[config.mk]
export PLATFORM = ihp-sg13g2
export DESIGN_NAME = mod_op_sched
export DESIGN_NICKNAME = d
export VERILOG_FILES = /design/src/rtl/mod_op_sched.sv
export SDC_FILE = /design/constraint.sdc
export NUM_CORES = 1
export LEC_CHECK = 0
export BUFFER_PORTS_ARGS = -buffer_cell sg13g2_buf_2
export CORE_UTILIZATION = 45
export CTS_BUF_LIST = sg13g2_buf_8
export DETAILED_ROUTE_END_ITERATION = 12
export GPL_TIMING_DRIVEN = 0
export SLEW_MARGIN = 40
export SYNTH_ARGS = -nofsm -noshare
export SYNTH_HDL_FRONTEND = slang
export SYNTH_SLANG_ARGS = --single-unit
export TNS_END_PERCENT = 30
[constraint.sdc]
create_clock -name clk -period 5.05 [get_ports clk]
set_input_delay 1.01 -clock clk [delete_from_list [all_inputs] [get_ports clk]]
set_output_delay 1.01 -clock clk [all_outputs]
set_load 0.05 [all_outputs]
[src/rtl/mod_op_sched.sv]
// mod_op_sched: round-robin scheduler sharing one add/sub/mul/div mod P datapath between two requesters; ports clk, rst_n, req{0,1}_{valid,ready,op,a,b}, rsp_{valid,ready,id,data,err}; divider built only when MOD_OP_SCHED_DIV_EN is defined (P must be prime)
module mod_op_sched #(
  parameter int DATAWIDTH = 5,
  parameter int P = 23,
  parameter int MUL_CYCLES = 4,
  parameter int DIV_CYCLES = 8
) (
  input  logic                 clk,
  input  logic                 rst_n,
  input  logic                 req0_valid,
  output logic                 req0_ready,
  input  logic [1:0]           req0_op,
  input  logic [DATAWIDTH-1:0] req0_a,
  input  logic [DATAWIDTH-1:0] req0_b,
  input  logic                 req1_valid,
  output logic                 req1_ready,
  input  logic [1:0]           req1_op,
  input  logic [DATAWIDTH-1:0] req1_a,
  input  logic [DATAWIDTH-1:0] req1_b,
  output logic                 rsp_valid,
  input  logic                 rsp_ready,
  output logic                 rsp_id,
  output logic [DATAWIDTH-1:0] rsp_data,
  output logic                 rsp_err
);
  localparam int MAXL = MUL_CYCLES > DIV_CYCLES ? MUL_CYCLES : DIV_CYCLES;
  localparam int CW = $clog2(MAXL) + 1;
  localparam logic [DATAWIDTH:0] PW = (DATAWIDTH + 1)'(P);
  localparam logic [2*DATAWIDTH-1:0] PM = (2 * DATAWIDTH)'(P);
  typedef enum logic [1:0] {IDLE, BUSY, DONE} state_t;
  state_t state;
  logic rr, id_r, err_r;
  logic [1:0] op_r;
  logic [DATAWIDTH-1:0] a_r, b_r;
  logic [CW-1:0] cnt;
  logic grant0, grant1, sel_err;
  logic [1:0] sel_op;
  logic [DATAWIDTH-1:0] sel_a, sel_b;
  logic [CW-1:0] sel_lat;
  logic [DATAWIDTH-1:0] add_res, sub_res, mul_res, div_res, res;
  function automatic logic [DATAWIDTH-1:0] mulmod(input logic [DATAWIDTH-1:0] x, input logic [DATAWIDTH-1:0] y);
    logic [2*DATAWIDTH-1:0] t;
    t = ({{DATAWIDTH{1'b0}}, x} * {{DATAWIDTH{1'b0}}, y}) % PM;
    return t[DATAWIDTH-1:0];
  endfunction
  function automatic logic [DATAWIDTH-1:0] reduce(input logic [DATAWIDTH:0] s);
    logic [DATAWIDTH:0] t;
    t = s >= PW ? s - PW : s;
    return t[DATAWIDTH-1:0];
  endfunction
  assign grant0 = req0_valid & (~req1_valid | ~rr);
  assign grant1 = req1_valid & (~req0_valid | rr);
  assign req0_ready = (state == IDLE) & grant0;
  assign req1_ready = (state == IDLE) & grant1;
  assign sel_op = grant1 ? req1_op : req0_op;
  assign sel_a = grant1 ? req1_a : req0_a;
  assign sel_b = grant1 ? req1_b : req0_b;
`ifdef MOD_OP_SCHED_DIV_EN
  localparam logic [DATAWIDTH-1:0] E = DATAWIDTH'(P - 2);
  logic [DATAWIDTH-1:0] inv, base;
  assign sel_err = ({1'b0, sel_a} >= PW) | ({1'b0, sel_b} >= PW) | ((sel_op == 2'b11) & (sel_b == '0));
  always_comb begin
    inv = DATAWIDTH'(1);
    base = b_r;
    for (int i = 0; i < DATAWIDTH; i++) begin
      inv = E[i] ? mulmod(inv, base) : inv;
      base = mulmod(base, base);
    end
  end
  assign div_res = mulmod(a_r, inv);
`else
  assign sel_err = ({1'b0, sel_a} >= PW) | ({1'b0, sel_b} >= PW) | (sel_op == 2'b11);
  assign div_res = '0;
`endif
  assign sel_lat = (sel_err | ~sel_op[1]) ? '0 : sel_op[0] ? CW'(DIV_CYCLES - 1) : CW'(MUL_CYCLES - 1);
  assign add_res = reduce({1'b0, a_r} + {1'b0, b_r});
  assign sub_res = reduce({1'b0, a_r} + PW - {1'b0, b_r});
  assign mul_res = mulmod(a_r, b_r);
  assign res = err_r ? '0 : op_r[1] ? (op_r[0] ? div_res : mul_res) : (op_r[0] ? sub_res : add_res);
  always_ff @(posedge clk or negedge rst_n) begin
    if (!rst_n) begin
      state <= IDLE;
      rr <= 1'b0;
      cnt <= '0;
      op_r <= '0;
      a_r <= '0;
      b_r <= '0;
      id_r <= 1'b0;
      err_r <= 1'b0;
      rsp_valid <= 1'b0;
      rsp_id <= 1'b0;
      rsp_data <= '0;
      rsp_err <= 1'b0;
    end else begin
      case (state)
        IDLE: if (grant0 | grant1) begin
          op_r <= sel_op;
          a_r <= sel_a;
          b_r <= sel_b;
          id_r <= grant1;
          err_r <= sel_err;
          rr <= grant0;
          cnt <= sel_lat;
          state <= BUSY;
        end
        BUSY: if (cnt == '0) begin
          rsp_data <= res;
          rsp_err <= err_r;
          rsp_id <= id_r;
          rsp_valid <= 1'b1;
          state <= DONE;
        end else cnt <= cnt - CW'(1);
        DONE: if (rsp_ready) begin
          rsp_valid <= 1'b0;
          state <= IDLE;
        end
        default: state <= IDLE;
      endcase
    end
  end
endmodule

==> out/metrics.cfg, run 1 <==
[sta]
finClkSkew_ns=0.00248
timing.slew.headroom_pct=84.3
fin_setup_tns_ns=0
fmax_ghz=0.214
slew_violations=0
drv_fanout=0
hold_viol=0
grt_setup_unrepaired=false
worstMarginPinSlew_ns=0.393
fin_crit_sh_pct=92.5
setup_viol=0
period_minus_slack_ns=4.67

[synthesis]
yosysSeqAreaShare_pct=15.3
syn_nets=811
ys_top_cells_by_area=dfrbpq_1 (15%), o21ai_1 (6.7%), a21oi_1 (6.5%)
synth_ff_type=dfrbpq_1
synth_cells=782
synth_seq_cells=29
synthDominantCellAreaShare_pct=15.3
synthTopCellsByCount=nor2_1 (77), o21ai_1 (69), nand2_1 (68), a21oi_1 (67), nand3_1 (41)
syn_avg_cell_area_um2=11.9
synth_cell_types=37
synth.largest_area_cell=dfrbpq_1
yosys_warnings=1
syn_area_um2=9310
yosysMostFrequentCell=nor2_1

[floorplan]
die_w_um=179
taps=0
die_h_um=179
core-area_um2=20100
rows=37
initial_core_util_pct=46.4
io_pins=39
dieArea_um2=32000

[hold_path]
hold_path.class=reg -> reg

[cts]
cts_root_buffer=buf_8
cts_inserted_buffers=9
insertion_delay_ns=0.16
clockBufferDepth=2
h-tree-depth=3
cts.sinks=29
cts_tree=done
clkTransAtPathRegs_ns=0.02

[global_route]
grt_pass1_vias=5911
grt_max_degree=9
antenna_found_initial=0
grt.total_usage_pct=9.14
grt_pass1_wl_mm=35.6
overflow=0

[critical_path]
critPathLaunchType=flop
crit_type=reg -> reg
critPathCaptureType=flop
crit_top_cell=buf_2
max_stage_delay_ns=0.19
arrival_ns=4.72
crit_slowest_cell=nor4_1
path_max_fanout=8
required_ns=5.10

[finish]
nets=920
diodes=0
area_growth_pct=11.3
nFillCells=1226
drive_above_1_share_pct=15.1

[place]
place_congestion=0.560
portBuffers=38
hpwl_mm=17.8

[drt]
drt_wl_total_mm=21.9
vias=6214
ant_nets=0
drc_errors=0
firstDrtPassIters=5
viasPerCell=6.97
drtIter0Drc=507
wire_per_inst_um=24.6

[job]
maxCapViolCount=0

[status]
outcome=finished clean

## cell type report
type	instances	area (µm²)	share of cell area, %
Clock inverter	3	16.3	0.157
Multi-Input combinational cell	653	6770	65.2
Buffer	80	1040	10.0
Clock buffer	9	212	2.05
Inverter	20	112	1.08
Timing Repair Buffer	98	804	7.75
Sequential cell	29	1420	13.7
## cell families after synthesis
family                    Yosys count  share of synthesized area [%]
muxes                              26                           5.07
DFF                                29                           15.3
buffers and inverters             100                           12.4
AOI/OAI and AO/OA                 216                           24.1
xor gates and xnor gates           45                           7.01
and+or+nand+nor                   366                           36.2
## critical path: cells and delay by family, from the launching register on
kind | cells | cell delay [ns]
flip-flops | 1 | 0.18
AO/OA/AOI/OAI | 7 | 0.90
AND/OR/NAND/NOR | 9 | 0.98
XOR/XNOR | 2 | 0.27
buffers and inverters | 16 | 2.05
multiplexers | 1 | 0.16
## worst paths after layout
| kind | startpoint | to | slack, ns | cells after the start |
|---|---|---|---|---|
| max reg2reg | b_r[1] | rsp_data[2] | 0.38 | 35 |
| min | cnt[3] | cnt[3] | 0.28 | 2 |
| max in group asynchronous | rst_n | state[0] | 3.19 | 5 |
| max | b_r[1] | rsp_data[2] | 0.38 | 35 |
| min reg2reg | cnt[3] | cnt[3] | 0.28 | 2 |
| min in group asynchronous | rst_n | b_r[0] | 1.15 | 2 |
## cells in the final DEF (no fill, tap or decap), types with 26 or more instances in the layout
cell      instances
a21oi_1          66
a221oi_1         26
a22oi_1          29
buf_1            74
buf_2            74
dfrbpq_1         29
mux2_1           26
nand2_1          66
nand3_1          41
nor2_1           77
nor3_1           26
o21ai_1          69
xnor2_1          31
## per-stage QoR
step                      std cells  setup WS (ns)  hold WS, ns  instance area (µm²)  utilization, %
final                           892          0.379        0.277                10400            51.7
after global routing            892        0.00972        0.291                10400            51.7
after CTS                       879        0.00409        0.280                10200            51.0
after detailed placement        867         0.0284        0.270                10000            49.8
after global placement          820          0.856        0.269                 9660            48.1
after floorplan                 782           1.47        0.257                 9310               -
## what timing repair did
| item | CTS | global route |
|---|---|---|
| endpoints found under the setup margin | 0 | 5 |
| hold buffers | 0 | 0 |
| resized for setup | 0 | 14 |
| setup buffers | 0 | 13 |
| endpoints found under the hold margin | 0 | 0 |
## registers in the layout, summed over array words and instances (netlist names)
name       cells
rsp_data       5
op_r           2
rsp_valid      1
rsp_id         1
err_r          1
state          2
rsp_err        1
b_r            5
id_r           1
cnt            4
a_r            5
rr             1
## routing by layer
| layer | vias up | global-route usage, % | wire length [µm] |
|---|---|---|---|
| Metal1 | 3032 | - | - |
| Metal5 | - | 0 | 144 |
| Metal4 | 13 | 0.281 | 1350 |
| Metal3 | 281 | 13.5 | 9170 |
| Metal2 | 2888 | 23.8 | 11200 |
Power of run 1 is left out: the tool's default activity adds up to more than one toggle a clock period on the data nets, which glitch-free logic cannot reach.
==> run 2: changes to the inputs <==
--- a/config.mk
+++ b/config.mk
@@ -5,11 +5,11 @@
 export SDC_FILE = /design/constraint.sdc
 export NUM_CORES = 1
 export LEC_CHECK = 0
-export BUFFER_PORTS_ARGS = -buffer_cell sg13g2_buf_2
+export BUFFER_PORTS_ARGS = -buffer_cell sg13g2_buf_4
 export CORE_UTILIZATION = 45
 export CTS_BUF_LIST = sg13g2_buf_8
 export DETAILED_ROUTE_END_ITERATION = 12
-export GPL_TIMING_DRIVEN = 0
+export GPL_TIMING_DRIVEN = 1
 export SLEW_MARGIN = 40
 export SYNTH_ARGS = -nofsm -noshare
 export SYNTH_HDL_FRONTEND = slang
==> run 2 against run 1 <==
Utilization shrank 3.9 points. Clock skew grew 0.0029 ns. Cell area shrank 7.5%. Via count shrank 6.1%. Critical path type unchanged. Highest routed layer is now Metal4. Critical path depth shrank 8. Hold slack is essentially flat.
==> out/metrics.cfg, run 2 (synthesis gave the netlist of run 1 again) <==
[drt]
wl_metal3_mm=8.50  ; -7.3%
viasPerCell=7.09  ; +1.7%
wl_metal4_mm=1.30  ; -3.9%
drc_errors=0  ; unchanged
highest_layer=Metal4
wl_metal2_mm=10.0  ; -11%
ant_nets=0  ; unchanged
vias=5832  ; -6.1%
firstDrtPassIters=5  ; unchanged
drt_wl_total_mm=19.8  ; -9.4%
wire_per_inst_um=24.1  ; -1.8%
drtIter0Drc=537  ; +5.9%

[cts]
insertion_delay_ns=0.17  ; about the same
cts_tree=done
cts_root_buffer=buf_8
clkTransAtPathRegs_ns=0.02  ; about the same
cts.sinks=29  ; unchanged
h-tree-depth=3  ; unchanged
cts_inserted_buffers=9  ; unchanged
cts_hold_buf=0  ; unchanged
clockBufferDepth=2  ; unchanged

[sta]
hold_viol=0  ; unchanged
period_minus_slack_ns=4.66  ; -0.0139 ns
setup_viol=0  ; unchanged
finClkSkew_ns=0.00539  ; +0.00290 ns
slew_violations=0  ; unchanged
worstMarginPinSlew_ns=0.444  ; +0.0512 ns
timing.slew.headroom_pct=82.3  ; -2.0 points
fmax_ghz=0.215  ; +0.30%
whs_ns=0.277  ; +0.000193 ns
drv_fanout=0  ; unchanged
fin_crit_sh_pct=92.2  ; -0.28 points

[place]
place_congestion=0.551  ; -1.5%
portBuffers=38  ; unchanged
hpwl_mm=15.8  ; -11%
dp_cells=797  ; -8.1%

[finish]
seqCellArea_um2=1420  ; unchanged
nets=851  ; -7.5%
final_core_util_pct=47.8  ; -3.9 points
nFillCells=1252  ; +2.1%
area_growth_pct=3.04
final_cell_mix=nor2_1 (77), o21ai_1 (69), nand2_1 (68)
final_cells=823  ; -7.7%
multiInputGateArea_um2=6740  ; -0.32%
final_common_cell=nor2_1
drive_above_1_share_pct=9.11  ; -6.0 points
diodes=0  ; unchanged
top_regs=a_r: 5 flops, b_r: 5 flops, rsp_data: 5 flops

[floorplan]
io_pins=39  ; unchanged
rows=37  ; unchanged
die_w_um=179  ; unchanged
core-area_um2=20100  ; unchanged
die_h_um=179  ; unchanged
initial_core_util_pct=46.4  ; unchanged
taps=0  ; unchanged
dieArea_um2=32000  ; unchanged

[hold_path]
hold_path.class=reg -> reg
worstHoldEndpoint=cnt[3]
worstHoldStart=cnt[3]
holdPathStages=2  ; unchanged

[global_route]
grt_pass1_vias=5477  ; -7.3%
grt_max_degree=9  ; unchanged
grt_pass1_wl_mm=32.3  ; -9.3%
overflow=0  ; unchanged
antenna_found_initial=0  ; unchanged
grt.total_usage_pct=8.26  ; -0.88 points

[critical_path]
arrival_ns=4.70  ; -0.02 ns
crit_type=reg -> reg
required_ns=5.09  ; about the same
critPathCaptureType=flop
r2r_slack_ns=0.39  ; about the same
reg2reg_to=rsp_data[1]
r2r-start=a_r[0]
path_max_fanout=8  ; unchanged
reg2regPathDepth=27  ; -23%
critPathLaunchType=flop

[status]
outcome=finished clean

[job]
maxCapViolCount=0  ; unchanged

run 2: cell types whose count changed in the layout (fill, tap and decap cells not counted), moves of 2 or more:
| cell | before | now |
|---|---|---|
| buf_1 | 74 | 61 |
| buf_16 | 2 | 0 |
| buf_2 | 74 | 9 |
| buf_4 | 13 | 39 |
| buf_8 | 24 | 9 |
| nand2_1 | 66 | 68 |
| nand2_2 | 7 | 5 |
run 2: final cells by class:
| class | instances | share of cell area (%) |
|---|---|---|
| clock buffer | 9 | 2.21 |
| multi-input combinational | 653 | 70.3 |
| clock inverter | 3 | 0.170 |
| timing repair buffer | 109 | 11.4 |
| sequential | 29 | 14.8 |
| inverter | 20 | 1.17 |
run 2: critical path, cell delays in order, from the launching register on:
cell	delay [ns]
dfrbpq_1	0.23
buf_1	0.19
buf_1	0.18
nand2_1	0.19
nor3_1	0.29
nor2_2	0.18
xnor2_1	0.17
a22oi_1	0.11
a221oi_1	0.26
o21ai_1	0.10
buf_2	0.11
buf_1	0.08
and2_1	0.10
buf_1	0.13
o21ai_1	0.13
and4_1	0.26
a22oi_1	0.09
buf_2	0.13
mux2_1	0.19
nand4_1	0.16
a221oi_1	0.18
buf_1	0.18
o21ai_1	0.15
mux2_1	0.22
nor2_1	0.06
a221oi_1	0.19
xor2_1	0.18
o21ai_1	0.07
run 2: per-stage QoR:
stage / setup TNS (ns) / instance area [µm²] / setup WS (ns)
6_report: 0 / 9600 / 0.393
5_1_grt: -0.0440 / 9600 / -0.0351
4_1_cts: 0 / 9470 / 0.321
3_5_place_dp: 0 / 9250 / 0.349
3_3_place_gp: 0 / 9250 / 0.449
2_1_floorplan: 0 / 9310 / 1.47
run 2: worst max path at each step:
stage,from,to,cells past startpoint
global route,a_r[2],rsp_data[1],27
detailed placement,a_r[0],rsp_data[1],25
global placement,a_r[2],rsp_data[4],24
finish,a_r[0],rsp_data[1],27
CTS,a_r[2],rsp_data[1],24
floorplan,b_r[4],rsp_data[2],30
run 2: repair_timing:
item	in CTS	in global routing
setup buffers	0	14
hold endpoints to repair	0	0
setup endpoints to repair	0	5
resized for setup	0	2
run 2: metal layers:
layer,GRT usage [%],up-vias
Metal1,-,2899
Metal2,21.5,2666
Metal3,12.4,267
Metal4,0.0844,0
Metal5,0,-
Power of run 2 is left out for the same reason.
